## config.mk

```make
export PLATFORM = ihp-sg13g2
export DESIGN_NAME = tt_freq_lock_detect
export DESIGN_NICKNAME = d
export VERILOG_FILES = /design/src/rtl/tt_freq_lock_detect.sv
export SDC_FILE = /design/constraint.sdc
export NUM_CORES = 1
export LEC_CHECK = 0
export BUFFER_PORTS_ARGS = -buffer_cell sg13g2_buf_2
export CAP_MARGIN = 30
export CELL_PAD_IN_SITES_DETAIL_PLACEMENT = 0
export CELL_PAD_IN_SITES_GLOBAL_PLACEMENT = 1
export CORE_MARGIN = 35
export CORE_UTILIZATION = 44
export CTS_CLUSTER_DIAMETER = 30
export CTS_CLUSTER_SIZE = 4
export DETAILED_ROUTE_END_ITERATION = 16
export GPL_ROUTABILITY_DRIVEN = 0
export PLACE_DENSITY = 0.83
export SLEW_MARGIN = 25
export SYNTH_ARGS = -nofsm -noshare
export SYNTH_HDL_FRONTEND = slang
export SYNTH_SLANG_ARGS = --single-unit
```

## constraint.sdc

```tcl
create_clock -name i_clk -period 1.8 [get_ports i_clk]
set_input_delay 0.18 -clock i_clk [delete_from_list [all_inputs] [get_ports i_clk]]
set_output_delay 0.18 -clock i_clk [all_outputs]
set_load 0.01 [all_outputs]
```

## src/rtl/tt_freq_lock_detect.sv

```systemverilog
// tt_freq_lock_detect
//   Measures the divided feedback clock against the local sampling clock. Feedback rising
//   edges are counted over fixed windows of i_clk cycles, each window count is compared with
//   EXPECTED +/- TOL, and a lock indicator with acquire/release hysteresis is maintained.
// Ports
//   i_clk         sampling clock (single clock domain)
//   i_rst_n       asynchronous active-low reset
//   i_en          measurement enable; low idles and clears the measurement
//   i_fb_clk      feedback clock, asynchronous, synchronised internally
//   o_lock        registered lock indicator (LOCKED or HOLD)
//   o_count_valid one-cycle pulse when o_edge_count is updated
//   o_edge_count  edge count of the last completed window
//   o_stuck       last completed window counted zero edges
//   o_state       0 UNLOCKED, 1 ACQUIRE, 2 LOCKED, 3 HOLD
module tt_freq_lock_detect #(
  parameter int unsigned WIN_CYCLES     = 300,
  parameter int unsigned EXPECTED       = 100,
  parameter int unsigned TOL            = 2,
  parameter int unsigned LOCK_WINDOWS   = 4,
  parameter int unsigned UNLOCK_WINDOWS = 2,
  parameter int unsigned CNT_W          = $clog2(WIN_CYCLES + 1)
) (
  input  logic             i_clk,
  input  logic             i_rst_n,
  input  logic             i_en,
  input  logic             i_fb_clk,
  output logic             o_lock,
  output logic             o_count_valid,
  output logic [CNT_W-1:0] o_edge_count,
  output logic             o_stuck,
  output logic [1:0]       o_state
);

  localparam int unsigned GoodW = $clog2(LOCK_WINDOWS + 1);
  localparam int unsigned BadW  = $clog2(UNLOCK_WINDOWS + 1);
  localparam logic [CNT_W-1:0] WinLast = CNT_W'(WIN_CYCLES - 1);
  localparam logic [CNT_W-1:0] CntMax  = '1;
  localparam int unsigned LoBound = EXPECTED - TOL;
  localparam int unsigned HiBound = EXPECTED + TOL;
  localparam logic [GoodW-1:0] GoodTarget = GoodW'(LOCK_WINDOWS);
  localparam logic [BadW-1:0]  BadTarget  = BadW'(UNLOCK_WINDOWS);

  typedef enum logic [1:0] {
    StUnlocked = 2'd0,
    StAcquire  = 2'd1,
    StLocked   = 2'd2,
    StHold     = 2'd3
  } state_e;

  state_e           state_q, state_d;
  logic             fb_sync1_q, fb_sync2_q, fb_dly_q;
  logic [CNT_W-1:0] win_cnt_q, win_cnt_d;
  logic [CNT_W-1:0] edge_cnt_q, edge_cnt_d;
  logic [CNT_W-1:0] edge_count_q, edge_count_d;
  logic [GoodW-1:0] good_cnt_q, good_cnt_d;
  logic [BadW-1:0]  bad_cnt_q, bad_cnt_d;
  logic             valid_q, valid_d;
  logic             stuck_q, stuck_d;
  logic             lock_q, lock_d;

  logic             strobe, win_end, good;
  logic [CNT_W-1:0] fin_cnt;
  logic [GoodW-1:0] good_inc;
  logic [BadW-1:0]  bad_inc;

  always_comb begin
    strobe   = fb_sync2_q & ~fb_dly_q;
    win_end  = (win_cnt_q == WinLast);
    // A strobe in the closing cycle still belongs to the closing window.
    fin_cnt  = (strobe && (edge_cnt_q != CntMax)) ? edge_cnt_q + 1'b1 : edge_cnt_q;
    good     = (32'(fin_cnt) >= LoBound) && (32'(fin_cnt) <= HiBound);
    good_inc = good_cnt_q + 1'b1;
    bad_inc  = bad_cnt_q + 1'b1;

    state_d      = state_q;
    win_cnt_d    = win_cnt_q;
    edge_cnt_d   = edge_cnt_q;
    edge_count_d = edge_count_q;
    good_cnt_d   = good_cnt_q;
    bad_cnt_d    = bad_cnt_q;
    valid_d      = 1'b0;
    stuck_d      = stuck_q;
    lock_d       = lock_q;

    if (!i_en) begin
      // Idle: partial window discarded; last reported count and stuck flag are kept.
      state_d    = StUnlocked;
      win_cnt_d  = '0;
      edge_cnt_d = '0;
      good_cnt_d = '0;
      bad_cnt_d  = '0;
      lock_d     = 1'b0;
    end else begin
      win_cnt_d  = win_end ? '0 : win_cnt_q + 1'b1;
      edge_cnt_d = win_end ? '0 : fin_cnt;
      if (win_end) begin
        valid_d      = 1'b1;
        edge_count_d = fin_cnt;
        stuck_d      = (fin_cnt == '0);
        unique case (state_q)
          StUnlocked: begin
            if (good) begin
              if (LOCK_WINDOWS == 1) begin
                state_d    = StLocked;
                good_cnt_d = '0;
              end else begin
                state_d    = StAcquire;
                good_cnt_d = GoodW'(1);
              end
            end
          end
          StAcquire: begin
            if (good) begin
              if (good_inc == GoodTarget) begin
                state_d    = StLocked;
                good_cnt_d = '0;
              end else begin
                good_cnt_d = good_inc;
              end
            end else begin
              state_d    = StUnlocked;
              good_cnt_d = '0;
            end
          end
          StLocked: begin
            if (!good) begin
              if (UNLOCK_WINDOWS == 1) begin
                state_d   = StUnlocked;
                bad_cnt_d = '0;
              end else begin
                state_d   = StHold;
                bad_cnt_d = BadW'(1);
              end
            end
          end
          StHold: begin
            if (good) begin
              state_d   = StLocked;
              bad_cnt_d = '0;
            end else if (bad_inc == BadTarget) begin
              state_d   = StUnlocked;
              bad_cnt_d = '0;
            end else begin
              bad_cnt_d = bad_inc;
            end
          end
          default: state_d = StUnlocked;
        endcase
        lock_d = (state_d == StLocked) || (state_d == StHold);
      end
    end
  end

  always_ff @(posedge i_clk or negedge i_rst_n) begin
    if (!i_rst_n) begin
      state_q      <= StUnlocked;
      fb_sync1_q   <= 1'b0;
      fb_sync2_q   <= 1'b0;
      fb_dly_q     <= 1'b0;
      win_cnt_q    <= '0;
      edge_cnt_q   <= '0;
      edge_count_q <= '0;
      good_cnt_q   <= '0;
      bad_cnt_q    <= '0;
      valid_q      <= 1'b0;
      stuck_q      <= 1'b0;
      lock_q       <= 1'b0;
    end else begin
      state_q      <= state_d;
      fb_sync1_q   <= i_fb_clk;
      fb_sync2_q   <= fb_sync1_q;
      fb_dly_q     <= fb_sync2_q;
      win_cnt_q    <= win_cnt_d;
      edge_cnt_q   <= edge_cnt_d;
      edge_count_q <= edge_count_d;
      good_cnt_q   <= good_cnt_d;
      bad_cnt_q    <= bad_cnt_d;
      valid_q      <= valid_d;
      stuck_q      <= stuck_d;
      lock_q       <= lock_d;
    end
  end

  assign o_lock        = lock_q;
  assign o_count_valid = valid_q;
  assign o_edge_count  = edge_count_q;
  assign o_stuck       = stuck_q;
  assign o_state       = state_q;

endmodule

```

==> results.py, run 1 <==
metrics = {
    "timing": {
        "final_max_slew_viol_count": 0,
        "worst_slew_pin_slew_ps": 231,
        "max_clock_freq_ghz": 0.712,
        "skew_ps": 3.86,
        "drv_fanout": 0,
        "hold_viol": 0,
        "max_slew_margin": 0.908,
        "setup_viol": 0,
        "fin_setup_tns_ps": 0,
        "period_share": 0.781,
        "rsz0062_at_grt": "false",
        "final.min_clock_period_ps": 1410,
    },
    "routing": {
        "wl_metal2_um": 2690,
        "first_pass_iters": 4,
        "metal4WireLength_um": 17,
        "vias": 1328,
        "vias_per_cell": 5.88,
        "wirelength_um": 5180,
        "ant_nets": 0,
        "avgRoutedWirePerCell_um": 22.9,
        "drc": 0,
        "drtIter0Drc": 56,
        "dr_wl_metal3_um": 2470,
    },
    "worst_setup_path": {
        "crit_type": "flop to flop",
        "slowest_stage": "nor4_1",
        "max_stage_delay_ps": 250,
        "worstPathArrival_ps": 1500,
        "critPathBufInv": 0,
        "critPathTopFamily": "simple AND/OR/NAND/NOR gates",
        "cp_max_fo": 7,
        "crit_required_ps": 1900,
        "start_kind": "flop",
        "cp-end-kind": "flop",
        "crit_chain": "nand3b_1 > nor4_1 > a21o_1 > and3_1 > mux2_1 > nor3_2",
    },
    "clock_tree": {
        "clock_path_buffers": 2,
        "cts_buffers": 9,
        "insertion_delay_ps": 220,
        "cts_tree": "done",
        "cts_setup_buffers": 0,
        "cts.sinks": 39,
        "ctsResizeCount": 0,
        "cts_root_buffer": "buf_4",
        "cts_max_level": 3,
        "ctsHoldBuffers": 0,
        "path_clk_slew_ps": 40,
    },
    "synth": {
        "yosysWarnings": 1,
        "synthFlopType": "dfrbpq_1",
        "yosys_register_bits": 39,
        "yosysUniqueCellTypes": 28,
        "postSynthAreaPerCell_um2": 17.7,
        "synth_area_um2": 3370,
        "syn-instance-count": 191,
        "synth_nets": 195,
        "seq_area_frac_synth": 0.566,
    },
    "power": {
        "total_power_mw": 1.59,
        "pwr-share-comb": 0.023,
        "cellPowerDensity_nw_per_um2": 428,
        "ir_drop_mv": 5.00,
        "switching_power_uw": 212,
        "cell_internal_pwr_mw": 1.37,
        "leakage_nw": 235,
        "clock_power_share": 0.232,
        "seqPwrFrac": 0.745,
        "netSwitchingFraction": 0.134,
    },
    "floorplanning": {
        "nWellTaps": 0,
        "top_level_ports": 18,
        "fp.dieH_um": 158,
        "core_area_um2": 7260,
        "die_area_um2": 24800,
        "start_util": 0.464,
        "die_w_um": 158,
        "rows": 22,
    },
    "global_routing": {
        "grt_pass1_wl_um": 8600,
        "track_usage": 0.0315,
        "antenna_found_initial": 0,
        "grt-ovfl-total": 0,
        "grt_max_degree": 9,
        "grt_pass1_vias": 1448,
    },
    "placed_design": {
        "portBuffers": 17,
        "dpl-instance-area_um2": 3570,
        "hpwl_um": 4020,
    },
    "final_layout": {
        "layout.nets": 231,
        "fin_area_um2": 3700,
        "antenna_cells": 0,
        "layout-drive-gt1-share": 0.137,
        "area_growth_syn_to_layout_pct": 9.74,
        "utilization": 0.509,
    },
    "job": {
        "drv_cap": 0,
    },
    "min_path": {
        "hold_path_class": "input pin to flop",
    },
    "outcome": {
        "outcome": "finished, final reports clean",
    },
}
## cells in the mapped netlist, drive strengths merged (4+ instances only)
library cell / count / share of area
mux2: 4 / 0.022
inv: 8 / 0.013
nor2: 23 / 0.049
nand3: 8 / 0.022
nand2: 20 / 0.044
nor2b: 6 / 0.016
o21ai: 14 / 0.038
buf: 6 / 0.019
a21oi: 11 / 0.030
and2: 9 / 0.024
nor3: 7 / 0.021
nand2b: 6 / 0.016
xor2: 5 / 0.022
xnor2: 7 / 0.030
dfrbpq: 39 / 0.57
## cell usage in the layout (no fill, tap or decap), types with 5 or more instances in the layout
| cell | count |
|---|---|
| o21ai_1 | 14 |
| nor2b_1 | 6 |
| nor2_1 | 23 |
| inv_1 | 9 |
| nand2b_1 | 6 |
| buf_4 | 9 |
| a21oi_1 | 11 |
| xnor2_1 | 7 |
| buf_1 | 14 |
| nand2_1 | 19 |
| nor3_1 | 6 |
| buf_2 | 17 |
| and2_1 | 9 |
| xor2_1 | 5 |
| nand3_1 | 8 |
| dfrbpq_1 | 39 |
## layout make-up
| type | count | area [um2] |
|---|---|---|
| Clock buffer | 9 | 131 |
| Clock inverter | 1 | 5.44 |
| Fill cell | 425 | 3560 |
| Inverter | 8 | 43.5 |
| Multi-Input combinational cell | 138 | 1360 |
| Sequential cell | 39 | 1910 |
| Timing Repair Buffer | 31 | 256 |
## worst paths after layout
path / from / endpoint / slack (ps) / cells after the start
max: edge_cnt_q[0] / o_state[0] / 390 / 6
min: i_fb_clk / fb_sync1_q / 40 / 1
max reg2reg: edge_cnt_q[0] / o_state[0] / 390 / 6
min reg2reg: fb_sync1_q / fb_sync2_q / 200 / 0
max in group asynchronous: i_rst_n / win_cnt_q[7] / 1150 / 3
min in group asynchronous: i_rst_n / o_state[1] / 140 / 1
## per-layer routing
metal	global-route usage	part of all wire	vias to the layer above
Metal5	0	0	-
Metal4	0	0.0033	0
Metal3	0.0547	0.48	4
Metal2	0.0732	0.52	587
Metal1	-	-	737
## registers in the layout, indices dropped and copies added (netlist names)
signal,cells
fb_dly_q,1
o_stuck,1
o_count_valid,1
bad_cnt_q,2
edge_cnt_q,9
good_cnt_q,3
win_cnt_q,9
fb_sync2_q,1
o_edge_count,9
o_state,2
fb_sync1_q,1
## power by group through the flow
stage                     logic [mW]  clock network (mW)  registers (mW)
after floorplan               0.0164                   0            1.19
after global placement        0.0373                   0            1.19
after detailed placement      0.0375                   0            1.19
after CTS                     0.0378               0.384            1.18
after global routing          0.0413               0.419            1.18
final                         0.0370               0.368            1.18
## metrics by stage
| stage | std cells | hold WS, ps | setup slack, ps |
|---|---|---|---|
| global route | 226 | 12.7 | 338 |
| floorplan | 191 | 184 | 543 |
| CTS | 226 | 31.5 | 404 |
| global placement | 216 | 187 | 451 |
| finish | 226 | 43.7 | 395 |
| detailed placement | 216 | 190 | 415 |
## kinds of logic (layout without fill, tap and decap cells)
group                  count (synthesis)  count (layout)  synth area share
AO/OA/AOI/OAI                         29              29            0.0828
XOR/XNOR                              12              12            0.0516
buffers and inverters                 14              49            0.0317
flip-flops                            39              39             0.566
multiplexers                           4               4            0.0221
AND/OR/NAND/NOR                       93              93             0.245
Note: power is estimated with default switching activity, not from simulation.
==> run 2, diff against run 1 <==
Clock period 1.8 ns to 1.45 ns, I/O delays scaled along.
==> results.py, run 2 (synthesized netlist as in run 1, its figures left out) <==
metrics = {
    "outcome": {
        "outcome": "finished, final reports clean",
    },
    "final_layout": {
        "layout-drive-gt1-share": 0.140,
        "final_cell_mix": "39 x dfrbpq_1, 23 x nor2_1, 19 x nand2_1",
        "utilization": 0.514,
        "nFillCells": 424,
        "fin_area_um2": 3730,
        "layout.nets": 233,
        "area_growth_syn_to_layout_pct": 10.7,
        "antenna_cells": 0,
        "final_cell_count_no_fill": 228,
        "layout_commonest_cell": "dfrbpq_1",
    },
    "placed_design": {
        "hpwl_um": 4060,
        "dpl-instance-area_um2": 3580,
        "portBuffers": 17,
        "dp.cells": 217,
        "post-place-ws_ps": 89.6,
    },
    "routing": {
        "drtIter0Drc": 76,
        "vias_per_cell": 5.85,
        "avgRoutedWirePerCell_um": 23.7,
        "drc": 0,
        "ant_nets": 0,
        "first_pass_iters": 4,
        "vias": 1334,
        "wirelength_um": 5400,
    },
    "timing": {
        "skew_ps": 4.90,
        "setup_viol": 0,
        "fin_setup_tns_ps": 0,
        "period_share": 0.935,
        "max_slew_margin": 0.871,
        "max_clock_freq_ghz": 0.738,
        "final_max_slew_viol_count": 0,
        "worst_slew_pin_slew_ps": 322,
        "rsz0062_at_grt": "false",
        "setup_slack_ps": 94.1,
        "final.min_clock_period_ps": 1360,
        "hold_viol": 0,
        "drv_fanout": 0,
        "hold_ws_ps": 134,
    },
    "clock_tree": {
        "clock_path_buffers": 2,
        "cts_buffers": 9,
        "cts_root_buffer": "buf_4",
        "ctsResizeCount": 0,
        "path_clk_slew_ps": 40,
        "cts.sinks": 39,
        "insertion_delay_ps": 230,
        "cts_tree": "done",
        "cts_max_level": 3,
    },
    "global_routing": {
        "antenna_found_initial": 0,
        "track_usage": 0.0310,
        "grt-ovfl-total": 0,
        "grt_pass1_wl_um": 8430,
        "grt_max_degree": 9,
        "grt_pass1_vias": 1414,
    },
    "worst_setup_path": {
        "r2r_cells": 6,
        "crit_type": "flop to flop",
        "slowest_stage": "nor4_1",
        "critPathTopFamily": "simple AND/OR/NAND/NOR gates",
        "critPathBufInv": 0,
        "cp_max_fo": 7,
        "endpoint": "o_state[0]",
        "cp-end-kind": "flop",
        "cp-startpoint": "edge_cnt_q[0]",
        "reg2reg_to": "o_state[0]",
        "crit_chain": "nand3b_1 > nor4_1 > a21o_1 > and3_1 > mux2_1 > nor3_2",
        "crit_required_ps": 1560,
        "worstPathArrival_ps": 1460,
        "crit_cells": 6,
        "start_kind": "flop",
        "max_stage_delay_ps": 240,
        "reg2reg_slack_ps": 90,
        "r2r-start": "edge_cnt_q[0]",
    },
    "min_path": {
        "holdPathStages": 3,
        "hold_path_class": "input pin to flop",
    },
    "power": {
        "leakage_nw": 233,
        "cellPowerDensity_nw_per_um2": 532,
        "ir_drop_mv": 2.57,
        "total_power_mw": 1.99,
    },
    "floorplanning": {
        "die_w_um": 158,
        "start_util": 0.464,
        "fp.dieH_um": 158,
        "nWellTaps": 0,
        "rows": 22,
        "die_area_um2": 24800,
        "top_level_ports": 18,
        "core_area_um2": 7260,
    },
    "job": {
        "drv_cap": 0,
    },
}
[run 2: routing by layer]
metal / global-route usage / vias to the layer above / share of wire / routed length (um)
Metal5: 0 / - / 0 / 0
Metal2: 0.0719 / 577 / 0.53 / 2880
Metal4: 0 / 0 / 0.011 / 62
Metal1: - / 747 / - / -
Metal3: 0.0539 / 10 / 0.45 / 2450
[run 2: how the worst min path moves through the flow]
stage / to / start
after floorplan: fb_sync1_q / i_fb_clk
after global placement: fb_sync2_q / fb_sync1_q
after detailed placement: fb_sync2_q / fb_sync1_q
after CTS: bad_cnt_q[1] / i_en
after global routing: win_cnt_q[0] / i_en
final: bad_cnt_q[1] / i_en
[run 2: report_power, final]
part           switching [mW]  internal (mW)
clock network           0.241          0.229
registers             0.00744           1.46
logic                  0.0301         0.0181
[run 2: final cells by class]
cell class	count	area, um2	share of cell area
flip-flops and latches	39	1910	0.512
multi-input cells	138	1360	0.363
repair buffers	33	287	0.0768
clock buffers	9	131	0.0350
inverters	8	43.5	0.0117
clock inverters	1	5.44	0.00146
[run 2: what timing repair did]
action	4_1_cts	5_1_grt
hold buffers	1	0
endpoints found under the hold margin	1	0
setup buffers	0	0
[run 2: worst register-to-register path, stage delays in order (launching register included)]
cell and delay [ps]:
dfrbpq_1 210, nand3b_1 160, nor4_1 240, a21o_1 130, and3_1 210, mux2_1 200
nor3_2 90
==> run 3, diff against run 2 <==
Settings changed: CORE_UTILIZATION 44 to 47, CTS_BUF_LIST set to sg13g2_buf_16, PLACE_DENSITY 0.83 to 0.87.
==> results.py, run 3 (synthesized netlist as in run 1, its figures left out) <==
metrics = {
    "worst_setup_path": {
        "slowest_stage": "dfrbpq_1",
        "cp-end-kind": "flop",
        "cp_max_fo": 7,
        "worstPathArrival_ps": 1400,
        "max_stage_delay_ps": 200,
        "crit_required_ps": 1480,
        "critPathBufInv": 1,
        "crit_type": "flop to flop",
        "crit_chain": "nand3b_1 > buf_4 > nor4_2 > mux2_2 > and3_2 > mux2_1 > nor3_2",
        "critPathTopFamily": "simple AND/OR/NAND/NOR gates",
        "start_kind": "flop",
    },
    "timing": {
        "final_max_slew_viol_count": 0,
        "worst_slew_pin_slew_ps": 371,
        "max_slew_margin": 0.852,
        "hold_viol": 0,
        "period_share": 0.946,
        "setup_slack_ps": 78.2,
        "final.min_clock_period_ps": 1370,
        "drv_fanout": 0,
        "setup_viol": 0,
        "skew_ps": 4.24,
        "max_clock_freq_ghz": 0.729,
    },
    "floorplanning": {
        "start_util": 0.503,
        "core_area_um2": 6710,
        "rows": 21,
        "fp.dieH_um": 155,
        "nWellTaps": 0,
        "die_area_um2": 23900,
        "die_w_um": 155,
        "top_level_ports": 18,
    },
    "job": {
        "drv_cap": 0,
    },
    "final_layout": {
        "antenna_cells": 0,
        "layout-drive-gt1-share": 0.158,
        "final_cell_mix": "39 x dfrbpq_1, 23 x nor2_1, 19 x nand2_1, 19 x buf_2, 14 x o21ai_1",
        "nFillCells": 354,
        "area_growth_syn_to_layout_pct": 19.0,
        "layout.nets": 233,
        "final_cell_count_no_fill": 228,
        "layout_commonest_cell": "dfrbpq_1",
    },
    "placed_design": {
        "hpwl_um": 4070,
        "dp.cells": 216,
        "portBuffers": 17,
        "post-place-ws_ps": 56.7,
    },
    "min_path": {
        "hold_path_class": "input pin to flop",
    },
    "clock_tree": {
        "cts_max_level": 3,
        "cts_buffers": 9,
        "cts_tree": "done",
        "path_clk_slew_ps": 20,
        "cts.sinks": 39,
        "cts_root_buffer": "buf_16",
        "insertion_delay_ps": 160,
        "ctsHoldBuffers": 0,
        "clock_path_buffers": 2,
    },
    "power": {
        "ir_drop_mv": 3.94,
        "leakage_nw": 192,
        "cellPowerDensity_nw_per_um2": 688,
    },
    "global_routing": {
        "track_usage": 0.0321,
        "grt_pass1_vias": 1465,
        "grt-ovfl-total": 0,
        "metal2_usage": 0.0787,
        "grt_pass1_wl_um": 8780,
        "metal3_usage": 0.0524,
        "grt_max_degree": 9,
        "antenna_found_initial": 0,
        "metal4_usage": 0,
        "top_usage_layer": "Metal2",
    },
    "routing": {
        "drc": 0,
        "avgRoutedWirePerCell_um": 23.8,
        "first_pass_iters": 4,
        "ant_nets": 0,
        "vias": 1405,
        "vias_per_cell": 6.16,
        "drtIter0Drc": 49,
        "wirelength_um": 5430,
    },
    "outcome": {
        "outcome": "finished, final reports clean",
    },
}
-- run 3: cell types whose count changed in the layout (fill, tap and decap cells not counted), sizes merged --
cell,delta
dlygate4sd3,-1
buf,+1
-- run 3: final timing paths --
check,depth (start not counted),slack (ps),endpoint,start
worst min register to register,0,190,fb_sync2_q,fb_sync1_q
min in group asynchronous,1,220,good_cnt_q[1],i_rst_n
max in group asynchronous,3,800,fb_sync2_q,i_rst_n
worst max register to register,7,80,o_state[0],edge_cnt_q[0]
worst max-delay path,7,80,o_state[0],edge_cnt_q[0]
worst min-delay path,1,70,fb_sync1_q,i_fb_clk
-- run 3: cell type report --
| class | count | area (um2) | area share |
|---|---|---|---|
| Multi-Input combinational cell | 138 | 1370 | 0.340 |
| Clock buffer | 9 | 408 | 0.102 |
| Timing Repair Buffer | 33 | 281 | 0.0700 |
| Inverter | 8 | 43.5 | 0.0108 |
| Sequential cell | 39 | 1910 | 0.476 |
| Clock inverter | 1 | 5.44 | 0.00136 |
-- run 3: report_power, final --
| group | total (mW) | internal, mW | switching, mW |
|---|---|---|---|
| clock | 1.24 | 0.901 | 0.339 |
| sequential | 1.47 | 1.47 | 0.00613 |
| combinational | 0.0490 | 0.0175 | 0.0315 |
| total | 2.76 | 2.39 | 0.377 |
-- run 3: routing by layer --
layer	part of all wire	up-vias	wire length (um)
Metal1	-	745	-
Metal3	0.46	17	2510
Metal4	0.013	0	73
Metal5	0	-	0
Metal2	0.52	643	2840
-- run 3: worst reg2reg max path, stage by stage, from the launching register on --
cell and delay [ps]:
dfrbpq_1 200, nand3b_1 130, buf_4 120, nor4_2 150
mux2_2 170, and3_2 200, mux2_1 200, nor3_2 90
-- run 3: metrics by stage --
stage / setup TNS [ps] / instance area, um2 / util / hold slack [ps] / power [mW]
4_1_cts: 0 / 3980 / 0.594 / 68.3 / 2.78
6_report: 0 / 4020 / 0.599 / 74.6 / 2.76
3_5_place_dp: 0 / 3570 / 0.532 / 186 / 1.53
3_3_place_gp: 0 / 3570 / 0.532 / 184 / 1.53
5_1_grt: -18.7 / 4020 / 0.599 / 70.2 / 2.82
2_1_floorplan: 0 / 3370 / - / 177 / 1.50
-- run 3: repair_timing --
item | 4_1_cts | 5_1_grt
gates resized for setup | 0 | 2
hold endpoints to repair | 0 | 0
setup buffers | 0 | 2
endpoints found under the setup margin | 0 | 2
